File: config.mk
export PLATFORM = ihp-sg13g2
export DESIGN_NAME = junction_sequencer
export DESIGN_NICKNAME = d
export VERILOG_FILES = /design/src/rtl/junction_sequencer_pkg.sv /design/src/rtl/junction_sequencer_valid_delay.sv /design/src/rtl/junction_sequencer.sv
export SDC_FILE = /design/constraint.sdc
export NUM_CORES = 1
export LEC_CHECK = 0
export BUFFER_PORTS_ARGS = -buffer_cell sg13g2_buf_2
export CAP_MARGIN = 20
export CELL_PAD_IN_SITES_DETAIL_PLACEMENT = 1
export CELL_PAD_IN_SITES_GLOBAL_PLACEMENT = 1
export CORE_UTILIZATION = 45
export DETAILED_ROUTE_END_ITERATION = 7
export GPL_ROUTABILITY_DRIVEN = 1
export PLACE_DENSITY = 0.93
export SYNTH_ARGS = -nofsm -noshare
export SYNTH_HDL_FRONTEND = slang
export SYNTH_SLANG_ARGS = --single-unit
export TNS_END_PERCENT = 50
File: constraint.sdc
create_clock -name clk -period 2.45 [get_ports clk]
set_input_delay 0.735 -clock clk [delete_from_list [all_inputs] [get_ports clk]]
set_output_delay 0.735 -clock clk [all_outputs]
set_load 0.01 [all_outputs]
File: src/rtl/junction_sequencer_pkg.sv
// Shared types and helpers for the junction sequencer.
// Derived constants default to the reference junction geometry.
package junction_sequencer_pkg;

  typedef enum logic [2:0] {
    S_IDLE,
    S_FF,
    S_FF_DRAIN,
    S_BPUP,
    S_BPUP_DRAIN,
    S_DONE
  } state_t;

  function automatic int clog2_min1(input int v);
    int r;
    r = 0;
    for (int i = 0; i < 31; i++) begin
      if ((1 << r) < v) r = r + 1;
    end
    return (r < 1) ? 1 : r;
  endfunction

  function automatic int cpc_of(input int p, input int fo, input int z);
    return (p * fo) / z;
  endfunction

  localparam int FO_DEF  = 2;
  localparam int P_DEF   = 16;
  localparam int Z_DEF   = 8;
  localparam int MEM_DEF = 1;
  localparam int LUT_DEF = 1;

  localparam int CPC    = cpc_of(P_DEF, FO_DEF, Z_DEF);
  localparam int FF_LAT = MEM_DEF + LUT_DEF;
  localparam int UP_LAT = MEM_DEF;

endpackage

File: src/rtl/junction_sequencer_valid_delay.sv
// Depth-D shift register carrying a valid bit and its address.
// Keeps shifting every cycle; a stall shows up as a bubble.
module valid_delay
  import junction_sequencer_pkg::*;
#(
  parameter int D = 1,
  parameter int W = 1
) (
  input  logic         clk,
  input  logic         rst_n,
  input  logic         i_valid,
  input  logic [W-1:0] i_addr,
  output logic         o_valid,
  output logic [W-1:0] o_addr
);

  logic [D-1:0]        r_v;
  logic [D-1:0][W-1:0] r_a;

  always_ff @(posedge clk) begin
    if (!rst_n) begin
      r_v <= '0;
      r_a <= '0;
    end else begin
      r_v[0] <= i_valid;
      r_a[0] <= i_addr;
      for (int i = 1; i < D; i++) begin
        r_v[i] <= r_v[i-1];
        r_a[i] <= r_a[i-1];
      end
    end
  end

  assign o_valid = r_v[D-1];
  assign o_addr  = r_a[D-1];

endmodule

File: src/rtl/junction_sequencer.sv
// Per-junction FF / BP+UP cycle scheduler with
// latency-aligned write-back strobes.
module junction_sequencer
  import junction_sequencer_pkg::*;
#(
  parameter  int FO      = 2,
  parameter  int FI      = 4,
  parameter  int P       = 16,
  parameter  int N       = 8,
  parameter  int Z       = 8,
  parameter  int MEM_LAT = 1,
  parameter  int LUT_LAT = 1,
  localparam int CNT_W   = clog2_min1(cpc_of(P, FO, Z))
) (
  input  logic             clk,
  input  logic             reset_n,
  input  logic             start,
  input  logic             train,
  input  logic             next_ready,
  output logic             busy,
  output logic             done,
  output logic             ff_en,
  output logic             bp_en,
  output logic             up_en,
  output logic [CNT_W-1:0] rd_addr,
  output logic             act_wr_en,
  output logic [CNT_W-1:0] act_wr_addr,
  output logic             w_wr_en,
  output logic [CNT_W-1:0] w_wr_addr
);

  localparam int L_CPC    = cpc_of(P, FO, Z);
  localparam int L_FF_LAT = MEM_LAT + LUT_LAT;
  localparam int L_UP_LAT = MEM_LAT;

  localparam logic [CNT_W-1:0] CNT_LAST = CNT_W'(L_CPC - 1);
  localparam logic [3:0] FF_DLAST = 4'(L_FF_LAT - 1);
  localparam logic [3:0] UP_DLAST = 4'(L_UP_LAT - 1);

  // Both sides of the junction must see the same weight count.
  if (P * FO != N * FI) begin : g_bad_geom
    $error("junction_sequencer: P*FO must equal N*FI");
  end
  if ((P * FO) % Z != 0 || L_FF_LAT < 1 || L_UP_LAT < 1) begin : g_bad_cfg
    $error("junction_sequencer: bad Z or latency");
  end

  state_t           r_state, w_state_nxt;
  logic [CNT_W-1:0] r_cnt, w_cnt_nxt;
  logic [3:0]       r_drn, w_drn_nxt;
  logic             r_train, w_train_nxt;

  logic             w_busy, w_done, w_ff, w_bpup;
  logic [CNT_W-1:0] w_rd;

  always_ff @(posedge clk) begin
    if (!reset_n) begin
      r_state <= S_IDLE;
      r_cnt   <= '0;
      r_drn   <= '0;
      r_train <= 1'b0;
    end else begin
      r_state <= w_state_nxt;
      r_cnt   <= w_cnt_nxt;
      r_drn   <= w_drn_nxt;
      r_train <= w_train_nxt;
    end
  end

  always_comb begin
    w_state_nxt = r_state;
    w_cnt_nxt   = r_cnt;
    w_drn_nxt   = r_drn;
    w_train_nxt = r_train;
    w_busy      = 1'b1;
    w_done      = 1'b0;
    w_ff        = 1'b0;
    w_bpup      = 1'b0;
    w_rd        = '0;
    unique case (r_state)
      S_IDLE: begin
        w_busy = 1'b0;
        if (start) begin
          w_train_nxt = train;
          w_cnt_nxt   = '0;
          w_state_nxt = S_FF;
        end
      end
      S_FF: begin
        w_rd = r_cnt;
        w_ff = next_ready;
        if (next_ready) begin
          if (r_cnt == CNT_LAST) begin
            w_cnt_nxt   = '0;
            w_drn_nxt   = '0;
            w_state_nxt = S_FF_DRAIN;
          end else begin
            w_cnt_nxt = r_cnt + 1'b1;
          end
        end
      end
      S_FF_DRAIN: begin
        if (r_drn == FF_DLAST) begin
          w_drn_nxt   = '0;
          w_state_nxt = r_train ? S_BPUP : S_DONE;
        end else begin
          w_drn_nxt = r_drn + 1'b1;
        end
      end
      S_BPUP: begin
        w_rd   = r_cnt;
        w_bpup = 1'b1;
        if (r_cnt == CNT_LAST) begin
          w_cnt_nxt   = '0;
          w_drn_nxt   = '0;
          w_state_nxt = S_BPUP_DRAIN;
        end else begin
          w_cnt_nxt = r_cnt + 1'b1;
        end
      end
      S_BPUP_DRAIN: begin
        if (r_drn == UP_DLAST) begin
          w_drn_nxt   = '0;
          w_state_nxt = S_DONE;
        end else begin
          w_drn_nxt = r_drn + 1'b1;
        end
      end
      S_DONE: begin
        w_done      = 1'b1;
        w_state_nxt = S_IDLE;
      end
      default: begin
        w_busy      = 1'b0;
        w_state_nxt = S_IDLE;
      end
    endcase
  end

  assign busy    = w_busy;
  assign done    = w_done;
  assign ff_en   = w_ff;
  assign bp_en   = w_bpup;
  assign up_en   = w_bpup;
  assign rd_addr = w_rd;

  valid_delay #(.D(L_FF_LAT), .W(CNT_W)) u_act_dly (
    .clk     (clk),
    .rst_n   (reset_n),
    .i_valid (w_ff),
    .i_addr  (w_rd),
    .o_valid (act_wr_en),
    .o_addr  (act_wr_addr)
  );

  valid_delay #(.D(L_UP_LAT), .W(CNT_W)) u_w_dly (
    .clk     (clk),
    .rst_n   (reset_n),
    .i_valid (w_bpup),
    .i_addr  (w_rd),
    .o_valid (w_wr_en),
    .o_addr  (w_wr_addr)
  );

endmodule

---- Word-level counts from Yosys, hierarchy flattened ----
Cells that the tools add are included.
Widths: inputs -> output; s select.
word-level totals
  input bits .............................. 5
  word-level logic and storage cells ...... 55
  output and inout bits ................... 13
  bits in registers ....................... 17
cells by class
  reduce and logical (&&, ||, !) cells .... 10
  multiplexer cells ....................... 22
  $add $sub $neg .......................... 2
  eq/ne operators ......................... 13
operators with widths
  kind                 count
  $mux 3               7
  $mux 4               4
  $pmux 4 s4           1
  $pmux 3 s5           1
  $ne 2x2->1 const B   6
  $mux 2               4
  $eq 3x2->1 const B   2
  $eq 3x3->1 const B   2
  $pmux 2 s3           1
  $reduce_and 6->1     1
  $reduce_or 5->1      1
  $add 4x1->4 const B  1
  $eq 4x1->1 const B   1
  $logic_not 4->1      1
  $mux 1               4
  $reduce_and 2->1     2
  $reduce_bool 4->1    1
  $eq 3x1->1 const B   1
  $logic_not 3->1      1
  $reduce_and 3->1     1
  $reduce_bool 3->1    1
  $add 2x1->2 const B  1
  $eq 2x2->1 const B   1
  $reduce_or 2->1      1

---- Logic depth before layout (Yosys ltp) ----
Gate-level depths: netlist (run 1).
  depth in word-level cells ............... 4
  mapped depth ............................ 6
  depth with buffers taken out ............ 5

---- Modules after synthesis ----
A second synthesis (run 1) with hierarchy kept.
second synthesis, totals
  cell total of the unflattened synthesis .. 120
  area, all modules ....................... 1883.3 um^2
modules (own cells, without submodules)
  module                    cells an instance  area an instance (um^2)  instances
  junction_sequencer        98                 1331.7                   1
  valid_delay at u_act_dly  15                 370.1                    1
  valid_delay at u_w_dly    7                  181.4                    1

---- Least setup slack after synthesis (run 1) ----
Ideal clock, no wire load.
  kind .................................... input port to output port
  from .................................... in next_ready
  to ...................................... out ff_en
  stages .................................. 2
  required time ........................... 1715 ps
  arrival time ............................ 961 ps
  setup slack ............................. 754 ps
  cell sequence ........................... nand2_1 > nor3_1
on the way
  word-level cells in the longest chain between the ends .. 1
RTL lines
  what         RTL line                  RTL
  from (decl)  junction_sequencer.sv:19  input logic next_ready,
  $mux 1       junction_sequencer.sv:80  unique case (r_state)
  to (decl)    junction_sequencer.sv:22  output logic ff_en,
No other way between the ends.

---- Worst setup path in the final report (run 1) ----
Same ends and word-level chain as after synthesis.

==> results of run 1 <==
[sequential cells by signal (all words and copies together) (netlist names)]
register	count
u_act_dly.r_v	2
r_train	1
u_w_dly.o_valid	1
r_cnt	2
u_act_dly.o_addr	2
r_state	3
r_drn	4
u_w_dly.o_addr	2
[cell type report]
class                   count  area [um2]
repair buffers             23         198
fillers                   275        1670
clock buffers               5        45.4
inverters                   6        32.7
multi-input cells          83         800
tie cells                  17         123
clock inverters             3        16.3
flip-flops and latches     17         833
[metrics by stage]
step | utilization (%) | hold slack, ns
floorplan | - | 0.249
global placement | 53.5 | 0.251
detailed placement | 53.5 | 0.256
CTS | 55.1 | 0.269
global route | 55.1 | 0.278
finish | 55.1 | 0.268
[routing by layer]
metal / vias up / GRT usage [%] / share of wire, %
Metal1: 456 / - / -
Metal2: 400 / 18.4 / 64
Metal3: 18 / 7.14 / 34
Metal4: 2 / 0 / 1.9
Metal5: - / 0 / 0.17
[critical path, cell delays in order]
cell,delay (ns)
buf_2,0.08
nand2_1,0.13
nor3_1,0.12
buf_2,0.11
[cells in the mapped netlist (all sizes together)]
master | instances | area share [%]
buf | 6 | 3.6
nand4 | 2 | 1.3
tiehi | 1 | 0.42
a22oi | 1 | 0.63
nand3 | 3 | 1.6
mux2 | 3 | 3.1
a21oi | 10 | 5.5
nand2 | 8 | 3.6
nor2 | 13 | 5.6
xnor2 | 1 | 0.84
dfrbpq | 17 | 48
nor3 | 5 | 3.0
a21o | 1 | 0.73
nor4 | 3 | 1.9
o21ai | 11 | 5.8
nor2b | 2 | 1.3
or3 | 1 | 0.73
nand2b | 5 | 2.6
inv | 6 | 1.9
and2 | 11 | 5.8
nand3b | 3 | 2.2
[cells in the final DEF, fill, tap and decap left out]
cell	instances
nand2_1	7
nand3b_1	3
tiehi	17
nor2b_1	1
nor2_2	1
mux2_1	3
nor2b_2	1
a21oi_2	1
a21oi_1	9
nor3_1	4
buf_1	6
nor3_2	1
o21ai_1	11
or3_1	1
a21o_1	1
nand2b_1	5
nand4_1	2
nand3_1	3
and2_1	11
xnor2_1	1
nor4_1	3
nand2_2	1
a22oi_1	1
dfrbpq_1	17
buf_2	22
nor2_1	12
inv_1	9
[power by group]
group          internal [W]  switching [W]
registers          0.000383     0.00000694
logic             0.0000265      0.0000396
clock network     0.0000443      0.0000672
[final timing paths]
path	endpoint	from	cells past startpoint	slack, ns
hold reg to reg	u_act_dly.r_v[1]$_SDFF_PN0_	u_act_dly.r_v[0]$_SDFF_PN0_	1	0.27
setup / recovery	ff_en	next_ready	4	0.54
hold / removal	u_act_dly.r_v[1]$_SDFF_PN0_	u_act_dly.r_v[0]$_SDFF_PN0_	1	0.27
setup reg to reg	r_drn[1]$_SDFFE_PN0P_	r_state[0]$_SDFFE_PN0P_	6	1.19
[cell families (layout without fill, tap and decap cells)]
kind of cell | after synthesis | count (layout) | synth area share [%]
other | 1 | 17 | 0.418
buffers and inverters | 12 | 37 | 5.44
AND/OR/NAND/NOR | 56 | 56 | 29.5
flip-flops | 17 | 17 | 48.0
XOR/XNOR | 1 | 1 | 0.837
AO/OA/AOI/OAI | 23 | 23 | 12.7
multiplexers | 3 | 3 | 3.14
==> impl_metrics.ini, run 1 <==
[route]
drt-initial-drc-count = 62
dr.pass1.iters = 4
wire_per_inst_um = 23.4
routed_wl_um = 3600
wl_metal4_um = 67
metal3_length_um = 1220
drc = 0
wirelength_metal2_um = 2310
drt-vias-per-instance = 5.69
vias = 876
postRouteAntennaNets = 0

[critical_path]
cp-start-kind = primary input
crit_path_end_kind = output pin
crit_required_ns = 1.71
worstPathArrival_ns = 1.17
path_max_fanout = 4
crit_type = in -> out

[timing]
timing.final.ws_setup_ns = 0.543
report.final.slew_viol_count = 0
rsz0062_at_grt = false
drv_fanout = 0
hold_viol = 0
finalSetupViolations = 0
max_freq_mhz = 524
relSlewSlack_pct = 92.6
finClkSkew_ns = 0.00459
fin_crit_sh_pct = 77.8
tightestPinTransition_ns = 0.187
setup_tns_ns = 0
fin_crit_ns = 1.91

[placement]
post_dp_cell_area_mm2 = 0.00199
dp.cells = 146
post-place-ws_ns = 0.553
numPortBuffers = 17
place.gp.congestion = 0.441
dp_hpwl_um = 2800

[layout]
final_area_mm2 = 0.00205
nets = 158
diodes = 0
syn2layout_area_growth_pct = 18.1
drive_gt1_share_pct = 17.5
finalNonFillerCells = 154

[synthesis]
syn-cell-area_mm2 = 0.00173
seq_area_frac_synth_pct = 48.0
ys_seq_elements = 17
yosysWarnings = 1
syn_avg_cell_area_um2 = 15.4
ys_types = 28
synthCells = 113

[clock_network]
ctsResizeCount = 0
cts.sinks = 17
cts_buffers = 5
cts_tree = done
cts_setup_buffers = 0
cts_buffer_depth = 2
postCtsHoldBufs = 0
cts.clk_slew.worst_paths_ns = 0.06
clk_latency_ns = 0.19
cts_max_level = 2
clockRootBuffer = buf_2

[pwr]
finalPower_w = 0.000568
leakage_nw = 95.2
ir_drop_v = 0.00160
power_density_mw_per_mm2 = 277

[floorplanning]
core_area_mm2 = 0.00372
taps = 0
start_util_pct = 46.7
die_y_um = 97.1
row_count = 16
ios = 18
die_x_um = 97.1
die_area_mm2 = 0.00943

[global_routing]
grt_max_degree = 9
grt_pass1_wl_um = 5900
track_usage_pct = 5.99
antenna_found_initial = 0
gr-total-overflow = 0
grt_pass1_vias = 879

[outcome]
status = finished, final reports clean

[hold_path]
hold_path_class = reg -> reg

[run]
cap_violations = 0
No activity file was read; power rests on OpenSTA's default activity.
==> run 2: changes to the inputs <==
- ABC_AREA: unset -> 1
- CORE_UTILIZATION: 45 -> 38
- PLACE_DENSITY: 0.93 -> 0.85
- clock period: 2.45 -> 1.57 ns (I/O delays scaled with it)
==> run 2 against run 1 <==
Net effect: worst setup slack got worse by 0.40 ns; routed wire length decreased by 12%; via count decreased by 8.0%; synthesized cell count increased by 8.0%; power increased to 2.8 times the previous value.
==> impl_metrics.ini, run 2 <==
[route]
vias = 806
dr.pass1.iters = 4
drc = 0
postRouteAntennaNets = 0
drt-vias-per-instance = 4.98
drt-initial-drc-count = 48
routed_wl_um = 3180
wire_per_inst_um = 19.6

[layout]
largest_reg_flops = 4
diodes = 0
largest_register = r_drn
final_common_cell = nand2_1
mostFrequentLayoutCells = 24 x nand2_1, 22 x buf_2, 17 x tiehi, 16 x inv_1
drive_gt1_share_pct = 24.7
syn2layout_area_growth_pct = 18.2
reg_top3 = r_drn (4), r_state (3)
nets = 166

[critical_path]
path_max_fanout = 7
crit_path_end_kind = output pin
slowest_delay_ns = 0.24
rr_worst_depth = 10
reg2reg_to = r_state[1]$_SDFFE_PN0P_
path_cells = inv_4 > nor2_2 > inv_4 > buf_1 > nor2_1 > buf_2
crit_buf_inv = 4
cpMostUsedCell = inv_4
crit_slowest_cell = dfrbpq_2
critPathTopFamily = buffers and inverters
r2r_slack_ns = 0.49
worstPathArrival_ns = 0.96
r2r-start = r_state[0]$_SDFFE_PN0P_
crit_type = reg -> out
crit_required_ns = 1.10
cp-start-kind = register
path_depth = 6

[synthesis]
ys_seq_elements = 17
syn-cell-area_mm2 = 0.00173
synth_most_common_cell = nand2_1
ys_dominant_reg_cell = dfrbpq_1
syn_avg_cell_area_um2 = 14.2
ys_top_cells_by_count = 24 x nand2_1, 17 x dfrbpq_1, 15 x nor2_1
yosysTopAreaCellShare_pct = 48.0
ys_types = 25
seq_area_frac_synth_pct = 48.0
synth_area_leaders = dfrbpq_1 48%, nand2_1 10%, nor2_1 6.3%, a21oi_1 4.2%, inv_1 4.1%
synthCells = 122
yosys.area.top_type = dfrbpq_1
yosysWarnings = 1

[timing]
max_freq_mhz = 698
rsz0062_at_grt = false
fin_crit_ns = 1.43
relSlewSlack_pct = 93.9
finalSetupViolations = 0
fin_crit_sh_pct = 91.2
setup_tns_ns = 0
finClkSkew_ns = 0.00578
hold_viol = 0
report.final.slew_viol_count = 0
drv_fanout = 0
holdWs_ns = 0.272
tightestPinTransition_ns = 0.154

[clock_network]
cts_buffers = 5
cts_tree = done
postCtsHoldBufs = 0
cts_buffer_depth = 2
clk_latency_ns = 0.19
clockRootBuffer = buf_2
cts.sinks = 17
cts.clk_slew.worst_paths_ns = 0.06
cts_setup_buffers = 0
cts_max_level = 2

[global_routing]
grt_pass1_vias = 881
grt_pass1_wl_um = 5330
grt_max_degree = 9
antenna_found_initial = 0
track_usage_pct = 4.60
gr-total-overflow = 0

[floorplanning]
ios = 18
die_area_mm2 = 0.0105
row_count = 17
core_area_mm2 = 0.00432
die_y_um = 103
taps = 0
die_x_um = 103
start_util_pct = 40.2

[hold_path]
hold_path_class = reg -> reg
min_to = u_act_dly.r_v[1]$_SDFF_PN0_
worstHoldPathCells = 2
hold_start = u_act_dly.r_v[0]$_SDFF_PN0_

[pwr]
power_density_mw_per_mm2 = 777
p_int_w = 0.00104
switching_share_pct = 34.8
p_seq_share_pct = 48.6
ir_drop_v = 0.00589
leakage_nw = 132
power.net_switching_w = 0.000555
clockPowerShare_pct = 10.9
combPwrFrac_pct = 40.5

[placement]
numPortBuffers = 17
place.gp.congestion = 0.477
dp_hpwl_um = 2560

[run]
cap_violations = 0

[outcome]
status = finished, final reports clean
run 2: changes by cell type after synthesis, moves of 3 or more:
cell / delta
nand3_1: +3
and2_1: -10
nor2_1: +3
nand2_1: +17
mux2_1: -3
nand2_2: +3
o21ai_1: -9
inv_1: +7
nor2_2: +3
nor4_1: -3
nor2b_1: +3
run 2: per-stage QoR:
step	cell area [um2]	power, W	setup WS, ns	util, %	std cells
2_1_floorplan	1850	0.00127	0.392	-	138
3_3_place_gp	1980	0.00139	0.304	45.9	154
3_5_place_dp	1980	0.00142	0.283	45.9	154
4_1_cts	2040	0.00160	0.0284	47.3	162
5_1_grt	2050	0.00171	0.0141	47.5	162
6_report	2050	0.00159	0.138	47.5	162
run 2: timing repair:
action / in CTS / in global routing
endpoints found under the setup margin: 0 / 5
resized for setup: 0 / 3
hold endpoints to repair: 0 / 0
run 2: power groups by stage:
stage,logic [W],registers (W),clock network [W]
finish,0.000645,0.000774,0.000173
global route,0.000734,0.000780,0.000199
CTS,0.000646,0.000768,0.000183
detailed placement,0.000642,0.000779,0
global placement,0.000616,0.000775,0
floorplan,0.000508,0.000764,0
run 2: how the worst max path moves through the flow:
stage                             from         end  slack [ns]
6_report       r_state[0]$_SDFFE_PN0P_  rd_addr[0]        0.14
5_1_grt        r_state[0]$_SDFFE_PN0P_  rd_addr[0]        0.01
4_1_cts        r_state[0]$_SDFFE_PN0P_  rd_addr[0]        0.03
3_5_place_dp                next_ready       ff_en        0.28
3_3_place_gp                next_ready       ff_en        0.30
2_1_floorplan  r_state[0]$_SDFFE_PN0P_       up_en        0.39
run 2: layer usage:
layer	wire (um)	GRT usage [%]	vias up
Metal5	0	0	-
Metal4	48	0	0
Metal3	1270	6.58	8
Metal2	1860	12.7	345
Metal1	-	-	453
run 2: area by class of cell:
type	count	area [um2]
Clock buffer	5	45.4
Clock inverter	3	16.3
Fill cell	326	2270
Inverter	16	103
Multi-Input combinational cell	85	757
Sequential cell	17	836
Tie cell	17	123
Timing Repair Buffer	19	169
run 2: cells by family (layout without fill, tap and decap cells):
logic type | Yosys count | in the layout | synth area share, %
AND/OR/NAND/NOR | 71 | 71 | 35.3
buffers and inverters | 19 | 43 | 7.95
AO/OA/AOI/OAI | 12 | 12 | 6.69
other | 1 | 17 | 0.418
flip-flops | 17 | 17 | 48.0
XOR/XNOR | 2 | 2 | 1.67
run 2: worst register-to-register path, stage by stage (launching register included):
cell and delay [ns]:
dfrbpq_2 0.24, inv_4 0.04, nor2_2 0.12, inv_4 0.07, buf_1 0.11, nor2b_1 0.11, a21oi_2 0.08, nand2_2 0.07
nand2_1 0.05, nand2_1 0.04, nor2b_1 0.04
==> run 3: changes to the inputs <==
- REMOVE_ABC_BUFFERS: unset -> 1
==> run 3 against run 2 <==
Net effect: register-to-register slack improved by 0.08 ns; combinational power increased by 1%; power increased by 0.23%; final area increased by 0.18%; sequential cell count unchanged; final cell count unchanged; hold slack got worse by 0.0076 ns; critical path type unchanged; largest cell class unchanged.
==> impl_metrics.ini, run 3 (synthesis gave the netlist of run 2 again) <==
[timing]
fin_crit_ns = 1.43
relSlewSlack_pct = 93.7
hold_viol = 0
finalSetupViolations = 0
holdWs_ns = 0.265
report.final.slew_viol_count = 0
setup_tns_ns = 0
rsz0062_at_grt = false
drv_fanout = 0
fin_crit_sh_pct = 91.3
finClkSkew_ns = 0.0122
max_freq_mhz = 698
tightestPinTransition_ns = 0.158

[clock_network]
cts_buffers = 5
cts_setup_buffers = 0
cts.clk_slew.worst_paths_ns = 0.07
cts_max_level = 2
cts_buffer_depth = 2
cts_tree = done
cts.sinks = 17
clk_latency_ns = 0.19
clockRootBuffer = buf_2
postCtsHoldBufs = 0

[pwr]
ir_drop_v = 0.00437
leakage_nw = 133
power_density_mw_per_mm2 = 777
p_seq_share_pct = 48.2
combPwrFrac_pct = 40.9
switching_share_pct = 34.9
p_int_w = 0.00104
clockPowerShare_pct = 10.9
power.net_switching_w = 0.000557

[placement]
post_dp_cell_area_mm2 = 0.00198
dp_hpwl_um = 2550
place.gp.congestion = 0.482
numPortBuffers = 17
dp.cells = 154

[critical_path]
crit_slowest_cell = dfrbpq_1
crit_buf_inv = 3
crit_type = reg -> out
path_max_fanout = 6
r2r-start = r_state[1]$_SDFFE_PN0P_
cp-start-kind = register
crit_required_ns = 1.10
worstPathArrival_ns = 0.96
slowest_delay_ns = 0.25
rr_worst_depth = 8
critPathTopFamily = buffers and inverters
cpMostUsedCell = buf_2
r2r_slack_ns = 0.57
reg2reg_to = r_drn[0]$_SDFFE_PN0P_
path_cells = nor2_2 > inv_2 > buf_2 > nor2_1 > buf_2
crit_path_end_kind = output pin

[route]
drt-initial-drc-count = 44
routed_wl_um = 3180
wire_per_inst_um = 19.6
postRouteAntennaNets = 0
wirelength_metal2_um = 1860
metal3_length_um = 1270
drt-vias-per-instance = 4.93
drc = 0
wl_metal4_um = 45
dr.pass1.iters = 3
top_layer = Metal4
vias = 798

[layout]
finalNonFillerCells = 162
final_common_cell = nand2_1
largest_reg_flops = 4
mostFrequentLayoutCells = 24 x nand2_1, 23 x buf_2, 17 x tiehi, 16 x inv_1, 16 x dfrbpq_1
drive_gt1_share_pct = 25.9
largest_register = r_drn
syn2layout_area_growth_pct = 18.4
n_fill_cell = 319
final_area_mm2 = 0.00205
nets = 166
diodes = 0
reg_top3 = r_drn (4), r_state (3)

[outcome]
status = finished, final reports clean

[floorplanning]
start_util_pct = 40.2
die_x_um = 103
die_y_um = 103
die_area_mm2 = 0.0105
taps = 0
core_area_mm2 = 0.00432
ios = 18
row_count = 17

[hold_path]
min_to = u_act_dly.r_v[1]$_SDFF_PN0_
hold_start = u_act_dly.r_v[0]$_SDFF_PN0_
hold_path_class = reg -> reg
worstHoldPathCells = 2

[global_routing]
track_usage_pct = 4.55
antenna_found_initial = 0
grt_max_degree = 9
grt_pass1_wl_um = 5160
grt_pass1_vias = 818
gr-total-overflow = 0

[run]
cap_violations = 0
run 3: cell types whose count changed in the layout (fill, tap and decap cells not counted):
cell and change:
nor2_1 -2, nor2_2 +2, buf_1 -1, buf_2 +1, dfrbpq_1 +1, dfrbpq_2 -1, inv_2 +1, inv_4 -1
run 3: metal layers:
layer,track usage [%],vias up
Metal1,-,452
Metal2,12.7,337
Metal3,6.41,9
Metal4,0,0
Metal5,0,-
run 3: stage by stage:
step / util [%] / power [W] / worst slack [ns]
final: 47.6 / 0.00160 / 0.137
after global routing: 47.6 / 0.00172 / 0.0122
after CTS: 47.3 / 0.00159 / 0.0306
after detailed placement: 45.9 / 0.00142 / 0.241
after global placement: 45.9 / 0.00140 / 0.294
after floorplan: - / 0.00124 / 0.428
run 3: final cells by class:
type                    instances  area (um2)  share of cell area (%)
multi-input cells              85         764                    37.2
clock buffers                   5        45.4                    2.21
repair buffers                 19         171                    8.30
clock inverters                 3        16.3                   0.795
tie cells                      17         123                    6.01
inverters                      16        99.8                    4.86
flip-flops and latches         17         835                    40.6
run 3: worst min-delay path: stages (launching register included):
cell and delay (ns):
dfrbpq_1 0.18, nand2_1 0.04, inv_1 0.02
run 3: what timing repair did:
action | 4_1_cts | 5_1_grt
endpoints found under the hold margin | 0 | 0
endpoints found under the setup margin | 0 | 6
resized for setup | 0 | 4
run 3: worst max path at each step:
stage,from,endpoint,cells after the start
floorplan,next_ready,ff_en,2
detailed placement,next_ready,ff_en,4
global placement,next_ready,ff_en,4
CTS,r_state[0]$_SDFFE_PN0P_,bp_en,6
finish,r_state[2]$_SDFFE_PN0P_,rd_addr[1],5
global route,r_state[0]$_SDFFE_PN0P_,rd_addr[1],6
run 3: power by group through the flow:
stage | sequential (W) | clock (W) | combinational (W)
floorplan | 0.000764 | 0 | 0.000475
global placement | 0.000775 | 0 | 0.000624
finish | 0.000769 | 0.000173 | 0.000653
detailed placement | 0.000777 | 0 | 0.000643
CTS | 0.000766 | 0.000181 | 0.000647
global route | 0.000777 | 0.000197 | 0.000744
